`src/rtl/cpu_pkg.sv`:
```
// Shared decode constants, issue bundle type and opcode classification for the
// decode/register-read stage.
package cpu_pkg;

  localparam int REG_ADDR_W = 5;

  localparam logic [5:0] OP_RTYPE = 6'h00;
  localparam logic [5:0] OP_ADDI  = 6'h08;
  localparam logic [5:0] OP_ANDI  = 6'h0C;
  localparam logic [5:0] OP_ORI   = 6'h0D;
  localparam logic [5:0] OP_LW    = 6'h23;
  localparam logic [5:0] OP_SW    = 6'h2B;
  localparam logic [5:0] OP_BEQ   = 6'h04;

  // Control half of the issued bundle; rd is kept because {rd,shamt,funct} is imm16.
  typedef struct packed {
    logic [5:0]            opcode;
    logic [5:0]            funct;
    logic [4:0]            shamt;
    logic [REG_ADDR_W-1:0] rd;
    logic [REG_ADDR_W-1:0] dest;
    logic                  illegal;
  } issue_bundle_t;

  typedef struct packed {
    logic                  reads_rs;
    logic                  reads_rt;
    logic [REG_ADDR_W-1:0] dest;
    logic                  illegal;
  } decode_t;

  function automatic decode_t decode_op(input logic [5:0] opcode,
                                        input logic [REG_ADDR_W-1:0] rt,
                                        input logic [REG_ADDR_W-1:0] rd);
    decode_t d;
    d = '0;
    case (opcode)
      OP_RTYPE: begin
        d.reads_rs = 1'b1;
        d.reads_rt = 1'b1;
        d.dest     = rd;
      end
      OP_ADDI, OP_ANDI, OP_ORI, OP_LW: begin
        d.reads_rs = 1'b1;
        d.dest     = rt;
      end
      OP_SW, OP_BEQ: begin
        d.reads_rs = 1'b1;
        d.reads_rt = 1'b1;
      end
      default: d.illegal = 1'b1;
    endcase
    return d;
  endfunction

endpackage

```
`src/rtl/decode_issue_stage_if.sv`:
```
// Decoded-instruction input, writeback port and execute-side issue handshake.
// master = upstream/writeback/execute side, slave = the decode/issue stage.
interface decode_issue_stage_if #(parameter int DATA_W = 32);

  logic              in_valid;
  logic              in_ready;
  logic [5:0]        opcode;
  logic [4:0]        rs;
  logic [4:0]        rt;
  logic [4:0]        rd;
  logic [4:0]        shamt;
  logic [5:0]        funct;

  logic              wb_en;
  logic [4:0]        wb_addr;
  logic [DATA_W-1:0] wb_data;

  logic              ex_valid;
  logic              ex_ready;
  logic [5:0]        ex_opcode;
  logic [5:0]        ex_funct;
  logic [4:0]        ex_shamt;
  logic [DATA_W-1:0] ex_a;
  logic [DATA_W-1:0] ex_b;
  logic [DATA_W-1:0] ex_imm;
  logic [4:0]        ex_dest;
  logic              ex_illegal;

  modport master (
    output in_valid, opcode, rs, rt, rd, shamt, funct,
    output wb_en, wb_addr, wb_data,
    output ex_ready,
    input  in_ready,
    input  ex_valid, ex_opcode, ex_funct, ex_shamt, ex_a, ex_b, ex_imm, ex_dest, ex_illegal
  );

  modport slave (
    input  in_valid, opcode, rs, rt, rd, shamt, funct,
    input  wb_en, wb_addr, wb_data,
    input  ex_ready,
    output in_ready,
    output ex_valid, ex_opcode, ex_funct, ex_shamt, ex_a, ex_b, ex_imm, ex_dest, ex_illegal
  );

endinterface

```
`src/rtl/decode_issue_stage_regfile_2r1w.sv`:
```
// Register file: two combinational read ports, one clocked write port,
// asynchronous reset, r0 hardwired to zero.
module regfile_2r1w
  import cpu_pkg::*;
#(
  parameter int DATA_W = 32,
  parameter int NREGS  = 32
) (
  input  logic                  clock,
  input  logic                  reset,
  input  logic [REG_ADDR_W-1:0] ra_addr,
  output logic [DATA_W-1:0]     ra_data,
  input  logic [REG_ADDR_W-1:0] rb_addr,
  output logic [DATA_W-1:0]     rb_data,
  input  logic                  we,
  input  logic [REG_ADDR_W-1:0] wa,
  input  logic [DATA_W-1:0]     wd
);

  logic [DATA_W-1:0] regs [NREGS];

  genvar gi;
  generate
    for (gi = 0; gi < NREGS; gi++) begin : g_reg
      if (gi == 0) begin : g_zero
        assign regs[gi] = '0;
      end else begin : g_flop
        logic [DATA_W-1:0] q_reg;
        always_ff @(posedge clock or posedge reset) begin
          if (reset) begin
            q_reg <= '0;
          end else if (we && wa == REG_ADDR_W'(gi)) begin
            q_reg <= wd;
          end
        end
        assign regs[gi] = q_reg;
      end
    end
  endgenerate

  assign ra_data = regs[ra_addr];
  assign rb_data = regs[rb_addr];

endmodule

```
`src/rtl/decode_issue_stage.sv`:
```
// Decode/register-read/issue stage with RAW/WAW scoreboard and one-deep output register.
// Optional build macro WB_BYPASS_EN: same-cycle writeback forwarding into the issued operands.
module decode_issue_stage
  import cpu_pkg::*;
#(
  parameter int DATA_W = 32,
  parameter int NREGS  = 32
) (
  input logic               clock,
  input logic               reset,
  decode_issue_stage_if.slave bus
);

  decode_t           dec;
  logic [DATA_W-1:0] rf_a;
  logic [DATA_W-1:0] rf_b;
  logic [DATA_W-1:0] op_a;
  logic [DATA_W-1:0] op_b;
  logic [NREGS-1:0]  sb_reg;
  logic [NREGS-1:0]  sb_next;
  logic [NREGS-1:0]  sb_eff;
  logic [NREGS-1:0]  wb_clr;
  logic              wb_fire;
  logic              hazard;
  logic              out_free;
  logic              accept;

  issue_bundle_t     bundle_reg, bundle_next;
  logic [DATA_W-1:0] a_reg, a_next;
  logic [DATA_W-1:0] b_reg, b_next;
  logic              ex_valid_reg, ex_valid_next;

  assign dec = decode_op(bus.opcode, bus.rt, bus.rd);

  regfile_2r1w #(.DATA_W(DATA_W), .NREGS(NREGS)) u_regfile (
    .clock   (clock),
    .reset   (reset),
    .ra_addr (bus.rs),
    .ra_data (rf_a),
    .rb_addr (bus.rt),
    .rb_data (rf_b),
    .we      (wb_fire),
    .wa      (bus.wb_addr),
    .wd      (bus.wb_data)
  );

  assign wb_fire = bus.wb_en && (bus.wb_addr != '0);

  always_comb begin
    wb_clr = '0;
    if (wb_fire) wb_clr[bus.wb_addr] = 1'b1;
  end

`ifdef WB_BYPASS_EN
  // A writeback landing this cycle already resolves its pending bit and supplies the value.
  assign sb_eff = sb_reg & ~wb_clr;
  assign op_a   = (wb_fire && bus.wb_addr == bus.rs) ? bus.wb_data : rf_a;
  assign op_b   = (wb_fire && bus.wb_addr == bus.rt) ? bus.wb_data : rf_b;
`else
  assign sb_eff = sb_reg;
  assign op_a   = rf_a;
  assign op_b   = rf_b;
`endif

  // sb_reg[0] is never set, so r0 sources and dest=0 can never raise a hazard.
  assign hazard   = (dec.reads_rs && sb_eff[bus.rs]) ||
                    (dec.reads_rt && sb_eff[bus.rt]) ||
                    ((dec.dest != '0) && sb_eff[dec.dest]);
  assign out_free = !ex_valid_reg || bus.ex_ready;
  assign accept   = bus.in_valid && out_free && !hazard;
  assign bus.in_ready = out_free && !hazard;

  // Clear from writeback first, then set from issue, so a same-edge set wins.
  always_comb begin
    sb_next = sb_reg & ~wb_clr;
    if (accept && dec.dest != '0) sb_next[dec.dest] = 1'b1;
  end

  // Operands for sources the opcode does not read are issued as zero.
  always_comb begin
    ex_valid_next = ex_valid_reg;
    bundle_next   = bundle_reg;
    a_next        = a_reg;
    b_next        = b_reg;
    if (accept) begin
      ex_valid_next       = 1'b1;
      bundle_next.opcode  = bus.opcode;
      bundle_next.funct   = bus.funct;
      bundle_next.shamt   = bus.shamt;
      bundle_next.rd      = bus.rd;
      bundle_next.dest    = dec.dest;
      bundle_next.illegal = dec.illegal;
      a_next              = dec.reads_rs ? op_a : '0;
      b_next              = dec.reads_rt ? op_b : '0;
    end else if (out_free) begin
      ex_valid_next = 1'b0;
    end
  end

  always_ff @(posedge clock or posedge reset) begin
    if (reset) begin
      sb_reg       <= '0;
      ex_valid_reg <= 1'b0;
      bundle_reg   <= '0;
      a_reg        <= '0;
      b_reg        <= '0;
    end else begin
      sb_reg       <= sb_next;
      ex_valid_reg <= ex_valid_next;
      bundle_reg   <= bundle_next;
      a_reg        <= a_next;
      b_reg        <= b_next;
    end
  end

  assign bus.ex_valid   = ex_valid_reg;
  assign bus.ex_opcode  = bundle_reg.opcode;
  assign bus.ex_funct   = bundle_reg.funct;
  assign bus.ex_shamt   = bundle_reg.shamt;
  assign bus.ex_a       = a_reg;
  assign bus.ex_b       = b_reg;
  assign bus.ex_imm     = {{(DATA_W-16){bundle_reg.rd[4]}}, bundle_reg.rd,
                           bundle_reg.shamt, bundle_reg.funct};
  assign bus.ex_dest    = bundle_reg.dest;
  assign bus.ex_illegal = bundle_reg.illegal;

endmodule

```
`src/flat_wrapper.sv`:
```
// flat-port wrapper written by rule: the top's interface ports become plain ports
module decode_issue_stage_flat import cpu_pkg::*;
#(
  parameter int DATA_W = 32,
  parameter int NREGS  = 32
)
  (clock, reset, bus_in_valid, bus_opcode, bus_rs, bus_rt, bus_rd, bus_shamt, bus_funct, bus_wb_en, bus_wb_addr, bus_wb_data, bus_ex_ready, bus_in_ready, bus_ex_valid, bus_ex_opcode, bus_ex_funct, bus_ex_shamt, bus_ex_a, bus_ex_b, bus_ex_imm, bus_ex_dest, bus_ex_illegal);
  decode_issue_stage_if #(.DATA_W(DATA_W)) bus_i ();
  input logic clock;
  input logic reset;
  input wire logic [$bits(bus_i.in_valid)-1:0] bus_in_valid;
  input wire logic [$bits(bus_i.opcode)-1:0] bus_opcode;
  input wire logic [$bits(bus_i.rs)-1:0] bus_rs;
  input wire logic [$bits(bus_i.rt)-1:0] bus_rt;
  input wire logic [$bits(bus_i.rd)-1:0] bus_rd;
  input wire logic [$bits(bus_i.shamt)-1:0] bus_shamt;
  input wire logic [$bits(bus_i.funct)-1:0] bus_funct;
  input wire logic [$bits(bus_i.wb_en)-1:0] bus_wb_en;
  input wire logic [$bits(bus_i.wb_addr)-1:0] bus_wb_addr;
  input wire logic [$bits(bus_i.wb_data)-1:0] bus_wb_data;
  input wire logic [$bits(bus_i.ex_ready)-1:0] bus_ex_ready;
  output wire logic [$bits(bus_i.in_ready)-1:0] bus_in_ready;
  output wire logic [$bits(bus_i.ex_valid)-1:0] bus_ex_valid;
  output wire logic [$bits(bus_i.ex_opcode)-1:0] bus_ex_opcode;
  output wire logic [$bits(bus_i.ex_funct)-1:0] bus_ex_funct;
  output wire logic [$bits(bus_i.ex_shamt)-1:0] bus_ex_shamt;
  output wire logic [$bits(bus_i.ex_a)-1:0] bus_ex_a;
  output wire logic [$bits(bus_i.ex_b)-1:0] bus_ex_b;
  output wire logic [$bits(bus_i.ex_imm)-1:0] bus_ex_imm;
  output wire logic [$bits(bus_i.ex_dest)-1:0] bus_ex_dest;
  output wire logic [$bits(bus_i.ex_illegal)-1:0] bus_ex_illegal;
  assign bus_i.in_valid = bus_in_valid;
  assign bus_i.opcode = bus_opcode;
  assign bus_i.rs = bus_rs;
  assign bus_i.rt = bus_rt;
  assign bus_i.rd = bus_rd;
  assign bus_i.shamt = bus_shamt;
  assign bus_i.funct = bus_funct;
  assign bus_i.wb_en = bus_wb_en;
  assign bus_i.wb_addr = bus_wb_addr;
  assign bus_i.wb_data = bus_wb_data;
  assign bus_i.ex_ready = bus_ex_ready;
  assign bus_in_ready = bus_i.in_ready;
  assign bus_ex_valid = bus_i.ex_valid;
  assign bus_ex_opcode = bus_i.ex_opcode;
  assign bus_ex_funct = bus_i.ex_funct;
  assign bus_ex_shamt = bus_i.ex_shamt;
  assign bus_ex_a = bus_i.ex_a;
  assign bus_ex_b = bus_i.ex_b;
  assign bus_ex_imm = bus_i.ex_imm;
  assign bus_ex_dest = bus_i.ex_dest;
  assign bus_ex_illegal = bus_i.ex_illegal;
  decode_issue_stage #(.DATA_W(DATA_W), .NREGS(NREGS)) u_core (.clock(clock), .reset(reset), .bus(bus_i));
endmodule
```
`config.mk`:
```
export PLATFORM = asap7
export DESIGN_NAME = decode_issue_stage_flat
export DESIGN_NICKNAME = d
export VERILOG_FILES = /design/src/rtl/cpu_pkg.sv /design/src/rtl/decode_issue_stage_if.sv /design/src/rtl/decode_issue_stage_regfile_2r1w.sv /design/src/rtl/decode_issue_stage.sv /design/src/flat_wrapper.sv
export SDC_FILE = /design/constraint.sdc
export NUM_CORES = 2
export LEC_CHECK = 0
export ABC_AREA = 1
export BUFFER_PORTS_ARGS = -buffer_cell BUFx2_ASAP7_75t_R
export CORE_MARGIN = 2
export CORE_UTILIZATION = 30
export CORNER = TC
export DETAILED_ROUTE_END_ITERATION = 8
export GPL_TIMING_DRIVEN = 0
export SLEW_MARGIN = 30
export SYNTH_ARGS = -nofsm -noshare
export SYNTH_HDL_FRONTEND = slang
export SYNTH_SLANG_ARGS = --single-unit
```
`constraint.sdc`:
```
# times in ps, capacitances in fF
create_clock -name clock -period 4840 [get_ports clock]
set_input_delay 484 -clock clock [delete_from_list [all_inputs] [get_ports clock]]
set_output_delay 484 -clock clock [all_outputs]
set_load 0.5 [all_outputs]
```
; Word-level counts from Yosys, hierarchy flattened
; Index checks and enable logic that the tools add are counted.
[op_classes]
magnitude_cmp = 8
n_reduce_logical = 53
bitwise = 5
n_eq_ne = 37
muxes = 26
[op_table]
columns = op, count
row1 = $bmux 32 s5, 2
row2 = $mux 32, 8
row3 = $eq 5x5->1 const B, 16
row4 = $logic_and 1x1->1, 41
row5 = $eq 5x4->1 const B, 8
row6 = $and 32x32->32, 1
row7 = $not 32->32, 1
row8 = $or 32x32->32, 1
row9 = $lt 5x6->1 const B, 4
row10 = $eq 5x3->1 const B, 4
row11 = $eq 6x4->1 const B, 3
row12 = $bmux 1 s5, 3
row13 = $eq 6x6->1 const B, 2
row14 = $ge 6x6->1 const B, 2
row15 = $not 5->6, 2
row16 = $demux 1 s5, 2
row17 = $eq 5x2->1 const B, 2
row18 = $ge 5x1->1 const B, 2
row19 = $mux 1, 10
row20 = $pmux 5 s2, 1
row21 = $reduce_bool 5->1, 2
row22 = $reduce_or 7->1, 1
row23 = $eq 6x3->1 const B, 1
row24 = $logic_not 6->1, 1
row25 = other kinds (6), 9
[word_totals]
register_bits = 1117
input_bits = 74
output_inout_bits = 121
wordCells = 170

; Logic depth before layout (Yosys ltp)
[logic_depth]
ltp_word = 11
depth_mapped = 18
depth_no_buf = 15

; Modules after synthesis
; A second synthesis with hierarchy kept.
[unflattened]
cells_unflattened = 9303
hier_area_um2 = 1193.315
[by_module_without_submodules]
columns = module, seq_area_each_um2, cells_each, n_inst, area_each_um2
row1 = regfile_2r1w, 376.047, 8368, 1, 1067.037
row2 = decode_issue_stage, 47.006, 935, 1, 126.277

; Worst setup path before layout
; OpenSTA, ideal clock, no wires.
[synth_timing]
path_kind = input-to-output
startpoint = input bus_opcode[2]
endpoint = output bus_in_ready
cell_stages = 13
required_time_ps = 4356.0
arrival_ps = 786.9
slack_ps = 3569.1
path_cell_list = BUFx3 -> NOR2x2 -> NAND2x1 -> NOR2x1 -> OAI21x1 -> BUFx2 -> AOI21x1 -> OAI21x1 -> AOI21x1 -> NOR2x1 -> NAND2x1 -> NOR3x2 -> BUFx2
[synth_between]
elab_chain_len = 9
word_cells_on_any_way = 23
classes_between = eq/ne: 6 / mux: 5 / reduce/logical: 12
[synth_rtl]
columns = item, line
row1 = from (decl), flat_wrapper.sv:12  ; input wire logic [$bits(bus_i.opcode)-1:0] bus_opcode;
row2 = $eq 6x4->1 or $eq 6x6->1 (tied branches), cpu_pkg.sv:37  ; case (opcode)
row3 = $reduce_or 4->1, --
row4 = $pmux 5 s2, cpu_pkg.sv:37
row5 = $bmux 1 s5, decode_issue_stage.sv:68  ; ((dec.dest != '0) && sb_eff[dec.dest]);
row6 = $mux 1 (not written as such), decode_issue_stage.sv:68
row7 = $logic_and 1x1->1, decode_issue_stage.sv:68
row8 = $logic_or 1x1->1 (*), decode_issue_stage.sv:67  ; (dec.reads_rt && sb_eff[bus.rt]) ||
row9 = $logic_not 1->1 (*), decode_issue_stage.sv:71  ; assign bus.in_ready = out_free && !hazard;
row10 = $logic_and 1x1->1 (*), decode_issue_stage.sv:71
row11 = to (decl), flat_wrapper.sv:22  ; output wire logic [$bits(bus_i.in_ready)-1:0] bus_in_ready;
; Mark *: on every way between the ends. The rest lies on a longest branch, timed or not. The select of a mux whose other input is x is not followed.

; Final worst setup path
[layout_timing]
startpoint = input bus_opcode[0]
endpoint = output bus_in_ready
; Same word-level chain as after synthesis.

==> flow_metrics.py <==
metrics = {
    "layout": {
        "num-fill-cells": 16400,
        "diodes": 0,
        "stdcell_area_um2": 1180,
        "fin_nets": 9597,
        "post-route-util_pct": 34.0,
        "synthToLayoutAreaGrowth_pct": 12.4,
        "largest_reg_flops": 992,
        "drive_above_1_share_pct": 19.7,
    },
    "flow_run": {
        "max_cap_viol_count": 0,
    },
    "routing": {
        "routed_wl_um": 50300,
        "vias": 96600,
        "via_per_inst": 9.44,
        "wl_m4_um": 10400,
        "m2_length_um": 14300,
        "drc": 0,
        "wl_per_cell_um": 4.92,
        "firstDrtPassIters": 6,
        "ant_nets": 0,
        "drtIter0Drc": 2990,
        "routed-wl-m3_um": 21300,
        "top_layer_used": "M7",
    },
    "worst_setup_path": {
        "path_buf_inv": 4,
        "cp_top_family": "simple AND/OR/NAND/NOR gates",
        "rr_endpoint": "u_core.bus.ex_a[16]",
        "timing.rr.start": "u_core.sb_eff[30]",
        "path_class": "input pin to primary output",
        "slowest_delay_ps": 59,
        "crit_path_frequent_cell": "BUFx2",
        "path_cells": "BUFx2 -> NOR2x1 -> AND3x1 -> AO21x1 -> NOR2x2 -> INVx2 -> OAI21x1 -> NAND3x1 -> NOR3x2 -> BUFx2 -> BUFx2",
        "cp_slowest_cell": "INVx2",
        "arrival_ps": 907,
        "startpoint_type": "input pin",
        "reg2regPathDepth": 14,
        "critPathCaptureType": "primary output",
        "startpoint": "bus_opcode[0]",
        "crit_fanout": 10,
        "required_ps": 4356,
        "r2r_slack_ps": 4394,
    },
    "worst_hold_path": {
        "hold_path_class": "register to register",
        "whs_endpoint": "u_core.bus.ex_b[30]",
        "min_from": "u_core.bus.ex_b[30]",
        "whs_path_depth": 1,
    },
    "synthesis": {
        "synthTopCellsByArea": "DFFASRHQNx1, AO21x1, NOR2x1, NAND2x1, OA21x2",
        "avgSynthCellArea_um2": 0.130,
        "yosysWarnings": 1,
        "post-synth-top-area-cell": "DFFASRHQNx1",
        "netlist_instances": 8122,
        "netlist_area_um2": 1050,
        "synth_cell_types": 37,
        "synth_seq_cells": 1116,
        "ys_seq_area_share_pct": 40.2,
        "synth_top_area_share_pct": 40.2,
    },
    "timing": {
        "drv_slew": 0,
        "setup_tns_ps": 0,
        "final.min_clock_period_ps": 1391,
        "slew_headroom_pct": 37.5,
        "layout_setup_ws_ps": 3449,
        "skew_ps": 20.3,
        "min_period_over_period_pct": 28.7,
        "max_freq_mhz": 719,
        "worst_pin_slew_ps": 200,
        "fin_hold_ws_ps": 56.2,
        "finalHoldViolations": 0,
        "rsz0062_at_grt": "no",
        "finalSetupViolations": 0,
    },
    "die": {
        "initial_utilization_pct": 30.2,
        "die_y_um": 63.2,
        "die_w_um": 63.2,
        "placementRows": 218,
        "dieArea_um2": 4000,
        "core_um2": 3480,
        "io_pins": 195,
    },
    "clock_network": {
        "cts_resized": 0,
        "cts_hold_buffers": 0,
        "cts_root_buf": "BUFx16f",
        "clock-sinks": 1116,
        "htreeDepth": 3,
        "clk_pin_slew_ps": 16,
        "cts_tree": "built",
        "cts_max_path_buffers": 3,
        "clk_latency_ps": 116,
        "cts_inserted_buffers": 68,
        "cts_setup_buffers": 0,
    },
    "place": {
        "numPortBuffers": 184,
        "hpwlAfterDp_um": 39000,
        "pre_cts_slack_ps": 3457,
        "place_area_um2": 1150,
        "gp_congestion": 0.736,
    },
    "power_and_ir_drop": {
        "cellInternalPower_uw": 591,
        "pwr-share-comb_pct": 31.0,
        "vdd_ir_drop_max_uv": 434,
        "pwr_density_cell_nw_per_um2": 772,
        "power_switching_uw": 321,
        "seqPwrFrac_pct": 39.7,
        "switching_share_pct": 35.2,
        "leakage_nw": 798,
        "p_clk_share_pct": 29.4,
    },
    "global_routing": {
        "grt_remaining_overflow": 0,
        "grt_pass1_vias": 77100,
        "grtUsageTotal_pct": 14.4,
        "grt_pass1_wl_um": 64300,
        "grt_max_degree": 43,
    },
    "outcome": {
        "status": "complete, no violations",
    },
}
## layout by cell type, fill, tap and decap left out, types with 128 or more instances in the layout
cell | Yosys | routed
AO21x1 | 1810 | 1810
DFFASRHQNx1 | 1116 | 1116
TIEHIx1 | 1 | 1116
NOR2x1 | 976 | 976
BUFx2 | 759 | 949
NAND2x1 | 891 | 891
OA21x2 | 599 | 599
INVx1 | 585 | 584
OAI21x1 | 338 | 338
AOI21x1 | 241 | 241
AND3x1 | 187 | 187
AO32x1 | 128 | 128
## metrics by stage
| step | power [mW] | instances |
|---|---|---|
| after floorplan | 0.588 | 9237 |
| after global placement | 0.653 | 10100 |
| after detailed placement | 0.639 | 10100 |
| after CTS | 0.900 | 10200 |
| after global routing | 0.925 | 10200 |
| final | 0.913 | 10200 |
## logic make-up after synthesis
family / after synthesis / synth area share [%]
AO/OA/AOI/OAI: 3352 / 32.0
buffers and inverters: 1392 / 8.16
flip-flops: 1116 / 40.2
other: 1 / 0.00416
AND/OR/NAND/NOR: 2261 / 19.7
## power by group through the flow
| stage | Combinational, mW | Clock, mW | Sequential (mW) |
|---|---|---|---|
| 2_1_floorplan | 0.218 | 0 | 0.370 |
| 3_3_place_gp | 0.268 | 0 | 0.386 |
| 3_5_place_dp | 0.274 | 0 | 0.366 |
| 4_1_cts | 0.275 | 0.265 | 0.361 |
| 5_1_grt | 0.288 | 0.273 | 0.364 |
| 6_report | 0.283 | 0.268 | 0.362 |
## routing by layer
metal	GRT usage, %	up-vias
M4	9.72	1763
M5	6.69	189
M3	25.8	12200
M2	28.9	53400
M7	0.430	-
M6	0.490	44
M1	-	28900
## cell type report
type	count	area [um^2]	area share [%]
Buffer	801	59.9	5.06
Clock buffer	97	33.7	2.85
Clock inverter	23	2.60	0.219
Inverter	591	26.0	2.20
Multi-Input combinational cell	5613	543	45.9
Sequential cell	1116	423	35.8
Tap cell	656	19.1	1.62
Tie cell	1116	48.8	4.13
Timing Repair Buffer	216	26.1	2.21
## synth_stat cells, drive strengths merged
master	instances
NOR2	978
AO21	1810
AND4	4
AO32	128
OAI22	50
OA211	51
AO31	1
AOI21	241
NAND3	99
AND3	187
NAND2	893
AOI22	1
OR5	2
AND2	75
OA21	599
TIEHI	1
BUF	801
AO221	75
DFFASRHQN	1116
OR4	2
OA22	4
OR2	4
NOR3	17
AOI211	54
INV	591
OAI21	338
## worst max-delay path by stage
stage,endpoint,slack [ps],cells past startpoint
floorplan,u_core.bus.ex_a[0],1218,1
global placement,u_core.u_regfile.g_reg[4].g_flop.q_reg[19],-23,2
detailed placement,bus_in_ready,3457,11
CTS,bus_in_ready,3456,11
global route,bus_in_ready,3437,11
finish,bus_in_ready,3449,11
Power figures use the tool's default switching activity.
